<file path="src/rtl/fibo_pkg.sv">
// fibo_pkg: shared definitions for the Fibonacci stream generator.
//   state_t         - control FSM states (IDLE, RUN, FIN)
//   DEF_WIDTH/CNT_W - default term width and term-counter width
//   *_SEED*         - preset seeds for Fibonacci (0,1) and Lucas (2,1)
package fibo_pkg;

  typedef enum logic [1:0] {
    IDLE = 2'd0,
    RUN  = 2'd1,
    FIN  = 2'd2
  } state_t;

  localparam int DEF_WIDTH = 16;
  localparam int DEF_CNT_W = 8;

  localparam int FIB_SEED0 = 0;
  localparam int FIB_SEED1 = 1;
  localparam int LUC_SEED0 = 2;
  localparam int LUC_SEED1 = 1;

endpackage

</file>
<file path="src/rtl/fibo_term_pair.sv">
// fibo_term_pair: holds the two most recent terms of the recurrence.
//   i_clk, i_rst      - clock, synchronous active-high reset
//   i_load            - load a/b from the seeds and clear the wrap flags
//   i_adv             - advance one step: a<=b, b<=a+b (mod 2^WIDTH)
//   i_seed0, i_seed1  - seed terms t[0], t[1]
//   o_a, o_wa         - current term and its wrapped flag
// With neither i_load nor i_adv asserted, all state holds.
module fibo_term_pair
  import fibo_pkg::*;
#(
  parameter int WIDTH = DEF_WIDTH
) (
  input  logic             i_clk,
  input  logic             i_rst,
  input  logic             i_load,
  input  logic             i_adv,
  input  logic [WIDTH-1:0] i_seed0,
  input  logic [WIDTH-1:0] i_seed1,
  output logic [WIDTH-1:0] o_a,
  output logic             o_wa
);

  logic [WIDTH-1:0] r_a;
  logic [WIDTH-1:0] r_b;
  logic             r_wa;
  logic             r_wb;
  logic [WIDTH:0]   w_sum;

  // One extra bit captures the carry out of the modulo addition.
  assign w_sum = {1'b0, r_a} + {1'b0, r_b};

  always_ff @(posedge i_clk) begin
    if (i_rst) begin
      r_a  <= '0;
      r_b  <= '0;
      r_wa <= 1'b0;
      r_wb <= 1'b0;
    end else if (i_load) begin
      r_a  <= i_seed0;
      r_b  <= i_seed1;
      r_wa <= 1'b0;
      r_wb <= 1'b0;
    end else if (i_adv) begin
      r_a  <= r_b;
      r_wa <= r_wb;
      r_b  <= w_sum[WIDTH-1:0];
      // Once any ancestor term wrapped, every later term's true value is
      // also out of range, so the flag propagates forward.
      r_wb <= w_sum[WIDTH] | r_wa | r_wb;
    end
  end

  assign o_a  = r_a;
  assign o_wa = r_wa;

endmodule

</file>
<file path="src/rtl/fibo_stream_gen.sv">
// fibo_stream_gen: emits COUNT terms of t[i+2]=t[i+1]+t[i] from SEED0/SEED1
// on a valid/ready stream.
//   CLK, RST          - clock, synchronous active-high reset
//   START             - run request, accepted only in IDLE
//   COUNT, SEED0/1    - run length and seeds, sampled on accepted START
//   OUT_DATA/VALID/READY/LAST/WRAP - output term stream
//   BUSY              - run in progress
//   DONE              - one-cycle pulse after the last transfer
//   OVF               - sticky: a wrapped term was transferred this run
//   DBG_STATE         - current FSM state, for observation only
//
// Handshake: a term transfers on a rising edge where OUT_VALID and
// OUT_READY are both 1. While OUT_VALID=1 and OUT_READY=0 the term and all
// of its side-band flags hold; OUT_VALID never drops without a transfer
// (except on RST).
module fibo_stream_gen
  import fibo_pkg::*;
#(
  parameter int WIDTH = DEF_WIDTH,
  parameter int CNT_W = DEF_CNT_W
) (
  input  logic             CLK,
  input  logic             RST,
  input  logic             START,
  input  logic [CNT_W-1:0] COUNT,
  input  logic [WIDTH-1:0] SEED0,
  input  logic [WIDTH-1:0] SEED1,
  output logic [WIDTH-1:0] OUT_DATA,
  output logic             OUT_VALID,
  input  logic             OUT_READY,
  output logic             OUT_LAST,
  output logic             OUT_WRAP,
  output logic             BUSY,
  output logic             DONE,
  output logic             OVF,
  output logic [1:0]       DBG_STATE
);

  state_t           r_state;
  logic [CNT_W-1:0] r_remaining;
  logic             r_ovf;

  logic             w_load;
  logic             w_xfer;
  logic             w_last;
  logic [WIDTH-1:0] w_a;
  logic             w_wa;

  assign w_load = (r_state == IDLE) && START;
  assign w_xfer = (r_state == RUN) && OUT_READY;
  assign w_last = (r_state == RUN) && (r_remaining == CNT_W'(1));

  fibo_term_pair #(
    .WIDTH (WIDTH)
  ) u_pair (
    .i_clk   (CLK),
    .i_rst   (RST),
    .i_load  (w_load),
    .i_adv   (w_xfer),
    .i_seed0 (SEED0),
    .i_seed1 (SEED1),
    .o_a     (w_a),
    .o_wa    (w_wa)
  );

  always_ff @(posedge CLK) begin
    if (RST) begin
      r_state     <= IDLE;
      r_remaining <= '0;
      r_ovf       <= 1'b0;
    end else begin
      case (r_state)
        IDLE: begin
          if (START) begin
            r_remaining <= COUNT;
            r_ovf       <= 1'b0;
            r_state     <= (COUNT == '0) ? FIN : RUN;
          end
        end
        RUN: begin
          if (w_xfer) begin
            // Leaving RUN on the last term keeps remaining from reaching
            // below zero, so it never wraps.
            r_remaining <= r_remaining - CNT_W'(1);
            if (w_wa) r_ovf <= 1'b1;
            if (w_last) r_state <= FIN;
          end
        end
        FIN:     r_state <= IDLE;
        default: r_state <= IDLE;
      endcase
    end
  end

  // Outputs are decodes of registered state only; no input-to-output paths.
  assign OUT_DATA  = w_a;
  assign OUT_WRAP  = w_wa;
  assign OUT_VALID = (r_state == RUN);
  assign OUT_LAST  = w_last;
  assign BUSY      = (r_state == RUN);
  assign DONE      = (r_state == FIN);
  assign OVF       = r_ovf;
  assign DBG_STATE = r_state;

endmodule

</file>
<file path="config.mk">
export PLATFORM = ihp-sg13g2
export DESIGN_NAME = fibo_stream_gen
export DESIGN_NICKNAME = d
export VERILOG_FILES = /design/src/rtl/fibo_pkg.sv /design/src/rtl/fibo_term_pair.sv /design/src/rtl/fibo_stream_gen.sv
export SDC_FILE = /design/constraint.sdc
export NUM_CORES = 1
export LEC_CHECK = 0
export BUFFER_PORTS_ARGS = -buffer_cell sg13g2_buf_2
export CORE_ASPECT_RATIO = 2
export CORE_UTILIZATION = 40
export DETAILED_ROUTE_END_ITERATION = 8
export PLACE_DENSITY = 0.6
export SYNTH_ARGS = -nofsm -noshare
export SYNTH_HDL_FRONTEND = slang
export SYNTH_SLANG_ARGS = --single-unit
</file>
<file path="constraint.sdc">
create_clock -name CLK -period 1.85 [get_ports CLK]
set_clock_uncertainty 0.2 [all_clocks]
set_input_delay 0.0925 -clock CLK [delete_from_list [all_inputs] [get_ports CLK]]
set_output_delay 0.0925 -clock CLK [all_outputs]
set_load 0.02 [all_outputs]
</file>
==> impl_metrics.yaml, run 1 <==
logic_synthesis:
  synth.avg_cell_area_um2: 14.0
  synth_top_area_share: 0.375
  netlist_area_um2: 5880
  ys.flop_type: "dfrbpq_1"
  ys_types: 37
  ys_top_cells_by_area: "dfrbpq_1 38%, nor2_1 8.2%, o21ai_1 7.6%, xnor2_1 5.4%, nor3_1 4.9%"
  yosysWarningCount: 1
  syn_inst: 421
  synth-seq-cells: 45
  yosysSeqAreaShare: 0.375
  yosys.area.top_type: "dfrbpq_1"
floorplanning:
  num_rows: 44
  die-area_um2: 24900
  core-area_um2: 14100
  die_h_um: 206
  ios: 68
  start_util: 0.416
  tap_cells: 0
  fp.dieW_um: 121
drt:
  wl_per_cell_um: 23.7
  drtIter0Drc: 234
  metal3_length_mm: 5.47
  route.detailed.drc: 0
  firstDrtPassIters: 4
  highest_layer: "Metal4"
  ant_nets: 0
  vias: 3498
  wl_metal4_um: 662
  drt-vias-per-instance: 5.80
  wl_mm: 14.3
  drt-metal2-wl_mm: 8.16
layout:
  regArea_um2: 2220
  fill_cells: 844
  layout_common_cells: "72 x buf_2, 64 x nor2_1, 53 x buf_1, 49 x o21ai_1, 45 x tiehi"
  antenna_cells: 0
  syn_to_final_growth_pct: 31.3
  post-route-util: 0.546
  design_area_um2: 7710
  finalNetCount: 646
  final_common_cell: "buf_2"
  drive_above_1_share: 0.176
  multiInputGateArea_um2: 3120
clock_network:
  cts_sinks: 45
  htree_levels: 3
  clock_path_buffers: 2
  cts_inserted_buffers: 9
  cts_tree: "built"
  clock_latency_ns: 0.18
  clockRootBuffer: "buf_8"
  clk_pin_slew_ns: 0.03
worst_hold_path:
  min_path_type: "in -> reg"
sta:
  post-route-period-util: 0.973
  worst_hold_slack_ns: 0.0225
  setup_viol: 0
  drv_fanout: 0
  grt_setup_unrepaired: "yes"
  timing.final.ws_setup_ns: 0.0493
  finalMaxSlewViolations: 0
  fmax_mhz: 555
  hold_viol_final: 0
  timing.slew.headroom: 0.904
  period_minus_slack_ns: 1.80
  worst-slew-pin-transition_ns: 0.241
grt:
  gr-usage-all-layers: 0.0813
  grt_max_degree: 9
  grt_pass1_wl_mm: 22.3
  grt_pass1_vias: 3436
  antenna_found_initial: 0
  overflow: 0
setup_path:
  critPathKind: "reg -> reg"
  arrival_ns: 1.66
  critPathCaptureType: "flip-flop"
  cp.required_ns: 1.71
  cp_max_fo: 4
  critPathLaunchType: "flip-flop"
placement:
  dp_hpwl_mm: 11.3
  portBuffers: 67
  place_area_um2: 6730
  globalplace.congestion: 0.519
  dp_slack_ns: -0.0231
pwr:
  ir_drop_v: 0.00346
  p_leak_nw: 440
  power_density_nw_per_um2: 362
flow_run:
  maxCapViolCount: 0
status:
  status: "finished clean"
[where the power goes]
part	switching (mW)	internal (mW)	total, mW
registers	0.0816	1.45	1.53
logic	0.350	0.278	0.628
clock network	0.268	0.362	0.631
total	0.700	2.09	2.79
[synth_stat cells, types with 3 or more instances]
cell / count
o21ai_1: 49
nor2_1: 66
nand2_1: 25
inv_1: 21
a21oi_1: 22
mux2_1: 3
a22oi_1: 14
buf_8: 6
buf_1: 17
xor2_1: 7
dfrbpq_1: 45
xnor2_1: 22
nand3b_1: 3
nand4_1: 6
nand3_1: 10
buf_2: 9
a221oi_1: 17
buf_4: 5
nor3_1: 32
and2_1: 6
nand2b_1: 4
nor4_1: 5
a21o_1: 5
[per-layer routing]
layer / vias to the layer above / global-route usage
Metal5: - / 0
Metal4: 0 / 0.00573
Metal3: 103 / 0.108
Metal2: 1579 / 0.223
Metal1: 1816 / -
[cell type report]
type | count | share of cell area
clock inverter | 3 | 0.00212
sequential | 45 | 0.288
timing repair buffer | 165 | 0.220
multi-input combinational | 315 | 0.405
clock buffer | 9 | 0.0275
tie | 45 | 0.0423
inverter | 21 | 0.0148
[through the flow]
stage,setup TNS (ns),instances,total power [mW]
CTS,0,595,2.79
global route,-0.0930,603,2.92
global placement,0,542,2.09
finish,0,603,2.79
floorplan,0,465,1.93
detailed placement,-0.0386,542,2.10
[critical path: stages, from the launching register on]
cell           delay, ns
dfrbpq_1            0.19
inv_1               0.07
nor4_1              0.22
nand3b_1            0.17
nor4_2              0.15
a21oi_1             0.13
nor4_1              0.14
dlygate4sd3_1       0.40
[timing repair]
item / 4_1_cts / 5_1_grt
resized for setup: 0 / 16
setup buffers: 2 / 8
setup endpoints to repair: 3 / 9
endpoints found under the hold margin: 37 / 0
pin swaps: 3 / 9
hold buffers: 39 / 0
[worst paths after layout]
check | cells after the start | start | slack (ns) | end
worst max register to register | 7 | r_remaining[0] | 0.05 | DBG_STATE[1]
worst min register to register | 2 | u_pair.r_wb | 0.09 | u_pair.r_wb
worst max-delay path | 7 | r_remaining[0] | 0.05 | DBG_STATE[1]
worst min-delay path | 4 | OUT_READY | 0.02 | DBG_STATE[0]
[kinds of logic (layout without fill, tap and decap cells)]
group	count (synthesis)	after routing	share of synthesized area
compound gates	107	107	0.188
flops	45	45	0.375
buf+inv	60	198	0.0957
other cells	1	45	0.00124
mux	3	3	0.00927
simple gates	176	176	0.259
xor+xnor	29	29	0.0717
[state kept, by name, indices dropped and copies added (netlist names)]
signal,flops
r_remaining,8
u_pair.o_wa,1
OVF,1
u_pair.r_b,16
DBG_STATE,2
u_pair.r_wb,1
u_pair.o_a,16
No activity file was read; power rests on OpenSTA's default activity.
==> run 2: changes to the inputs <==
- CTS_CLUSTER_SIZE: default -> 5
- MAX_ROUTING_LAYER: default -> Metal4
==> run 2 against run 1 <==
  * Maximum frequency increased by 0.57%
  * Sequential power about the same
  * Die area unchanged
  * Critical path depth unchanged
  * Final cell count unchanged
  * Flip-flop and latch count unchanged
  * Via count about the same
  * Non-clock buffer count unchanged
  * Critical path type unchanged
  * Largest cell class unchanged
==> impl_metrics.yaml, run 2 (same netlist as run 1, synthesis figures left out) <==
layout:
  finalNetCount: 646
  finalNonFillerCells: 603
  drive_above_1_share: 0.176
  design_area_um2: 7710
  antenna_cells: 0
  final_common_cell: "buf_2"
  layout_common_cells: "72 x buf_2, 64 x nor2_1, 53 x buf_1, 49 x o21ai_1, 45 x tiehi"
  syn_to_final_growth_pct: 31.3
floorplanning:
  start_util: 0.416
  ios: 68
  fp.dieW_um: 121
  num_rows: 44
  die_h_um: 206
  die-area_um2: 24900
  tap_cells: 0
  core-area_um2: 14100
drt:
  metal3_length_mm: 5.44
  route.detailed.drc: 0
  wl_metal4_um: 711
  ant_nets: 0
  wl_per_cell_um: 23.7
  wl_mm: 14.3
  firstDrtPassIters: 4
  drt-metal2-wl_mm: 8.11
  drtIter0Drc: 229
  drt-vias-per-instance: 5.80
  vias: 3495
clock_network:
  htree_levels: 3
  cts_tree: "built"
  clockRootBuffer: "buf_8"
  clk_pin_slew_ns: 0.03
  clock_path_buffers: 2
  clock_latency_ns: 0.18
  cts_sinks: 45
  cts_inserted_buffers: 9
sta:
  post-route-period-util: 0.968
  worst_hold_slack_ns: 0.0244
  final.setup.tns_ns: 0
  drv_fanout: 0
  worst-slew-pin-transition_ns: 0.250
  timing.slew.headroom: 0.900
  period_minus_slack_ns: 1.79
  setup_viol: 0
  fmax_mhz: 558
  finalMaxSlewViolations: 0
  grt_setup_unrepaired: "yes"
  hold_viol_final: 0
setup_path:
  critPathKind: "reg -> reg"
  critPathSlowestCell: "dlygate4sd3_1"
  arrival_ns: 1.65
  critPathCaptureType: "flip-flop"
  reg2reg_depth: 7
  r2r_start: "r_remaining[0]"
  cp_top_family: "simple AND/OR/NAND/NOR gates"
  crit_top_cell: "nor4_1"
  r2r_slack_ns: 0.06
  r2r_end: "DBG_STATE[1]"
  crit_chain: "inv_1 -> nor4_1 -> nand3b_1 -> nor4_2 -> a21oi_1 -> nor4_1 -> dlygate4sd3_1"
  cp_max_fo: 4
  critPathLaunchType: "flip-flop"
  slowest_delay_ns: 0.40
  cp.required_ns: 1.71
  path_buf_inv: 2
worst_hold_path:
  min_from: "OUT_READY"
  min_path_type: "in -> reg"
  hold_end: "DBG_STATE[0]"
  min_path_cells: 4
grt:
  gr-usage-all-layers: 0.112
  overflow: 0
  grt_pass1_wl_mm: 22.3
  antenna_found_initial: 0
  grt_pass1_vias: 3454
  grt_max_degree: 9
placement:
  globalplace.congestion: 0.645
  place_area_um2: 6730
  dp_hpwl_mm: 11.3
  portBuffers: 67
  dp_cells: 542
flow_run:
  maxCapViolCount: 0
status:
  status: "finished clean"
pwr:
  power_density_nw_per_um2: 362
  ir_drop_v: 0.00345
  p_leak_nw: 440
## run 2: cell counts in the layout (fill, tap and decap cells not counted)
Identical to the previous run, type by type.
## run 2: worst max-delay path by stage
stage,startpoint,to,slack [ns],depth (start not counted)
after detailed placement,u_pair.r_b[4],u_pair.r_b[13],-0.02,9
after floorplan,u_pair.o_a[11],u_pair.r_b[15],0.09,9
after global placement,u_pair.r_b[4],u_pair.r_b[13],0.05,9
after global routing,r_remaining[0],DBG_STATE[1],-0.05,7
final,r_remaining[0],DBG_STATE[1],0.06,7
after CTS,u_pair.o_a[1],u_pair.r_b[14],0.002,10
## run 2: where the power goes
group,switching [mW],internal (mW),total [mW]
Clock,0.268,0.362,0.630
Combinational,0.349,0.278,0.627
Sequential,0.0818,1.45,1.53
## run 2: worst reg2reg max path, delay by kind of cell, from the launching register on
kind            cells  stage delay [ns]
buf+inv             2             0.47
compound gates      1             0.13
flops               1             0.19
simple gates        4             0.67
## run 2: timing repair
| action | 4_1_cts | 5_1_grt |
|---|---|---|
| hold buffers | 39 | 0 |
| pin swaps | 3 | 10 |
| setup buffers | 2 | 8 |
| resized for setup | 0 | 16 |
| hold endpoints to repair | 37 | 0 |
| endpoints found under the setup margin | 3 | 9 |
## run 2: stage by stage
stage / total power [mW] / utilization / worst slack (ns)
final: 2.79 / 0.546 / 0.0594
after global routing: 2.92 / 0.546 / -0.0506
after CTS: 2.79 / 0.539 / 0.00240
after detailed placement: 2.10 / 0.476 / -0.0231
after global placement: 2.09 / 0.476 / 0.0509
after floorplan: 1.93 / - / 0.0943
## run 2: area by class of cell
type / instances / area (µm²)
fill: 844 / 6420
multi-input combinational: 315 / 3120
sequential: 45 / 2220
timing repair buffer: 165 / 1700
tie: 45 / 327
clock buffer: 9 / 212
inverter: 21 / 114
clock inverter: 3 / 16.3
## run 2: layer usage
metal   global-route usage  vias up  share of wire
Metal1                   -     1817              -
Metal2               0.223     1573           0.57
Metal3               0.108      105           0.38
Metal4             0.00573        0          0.050
Metal5                   -        -              0
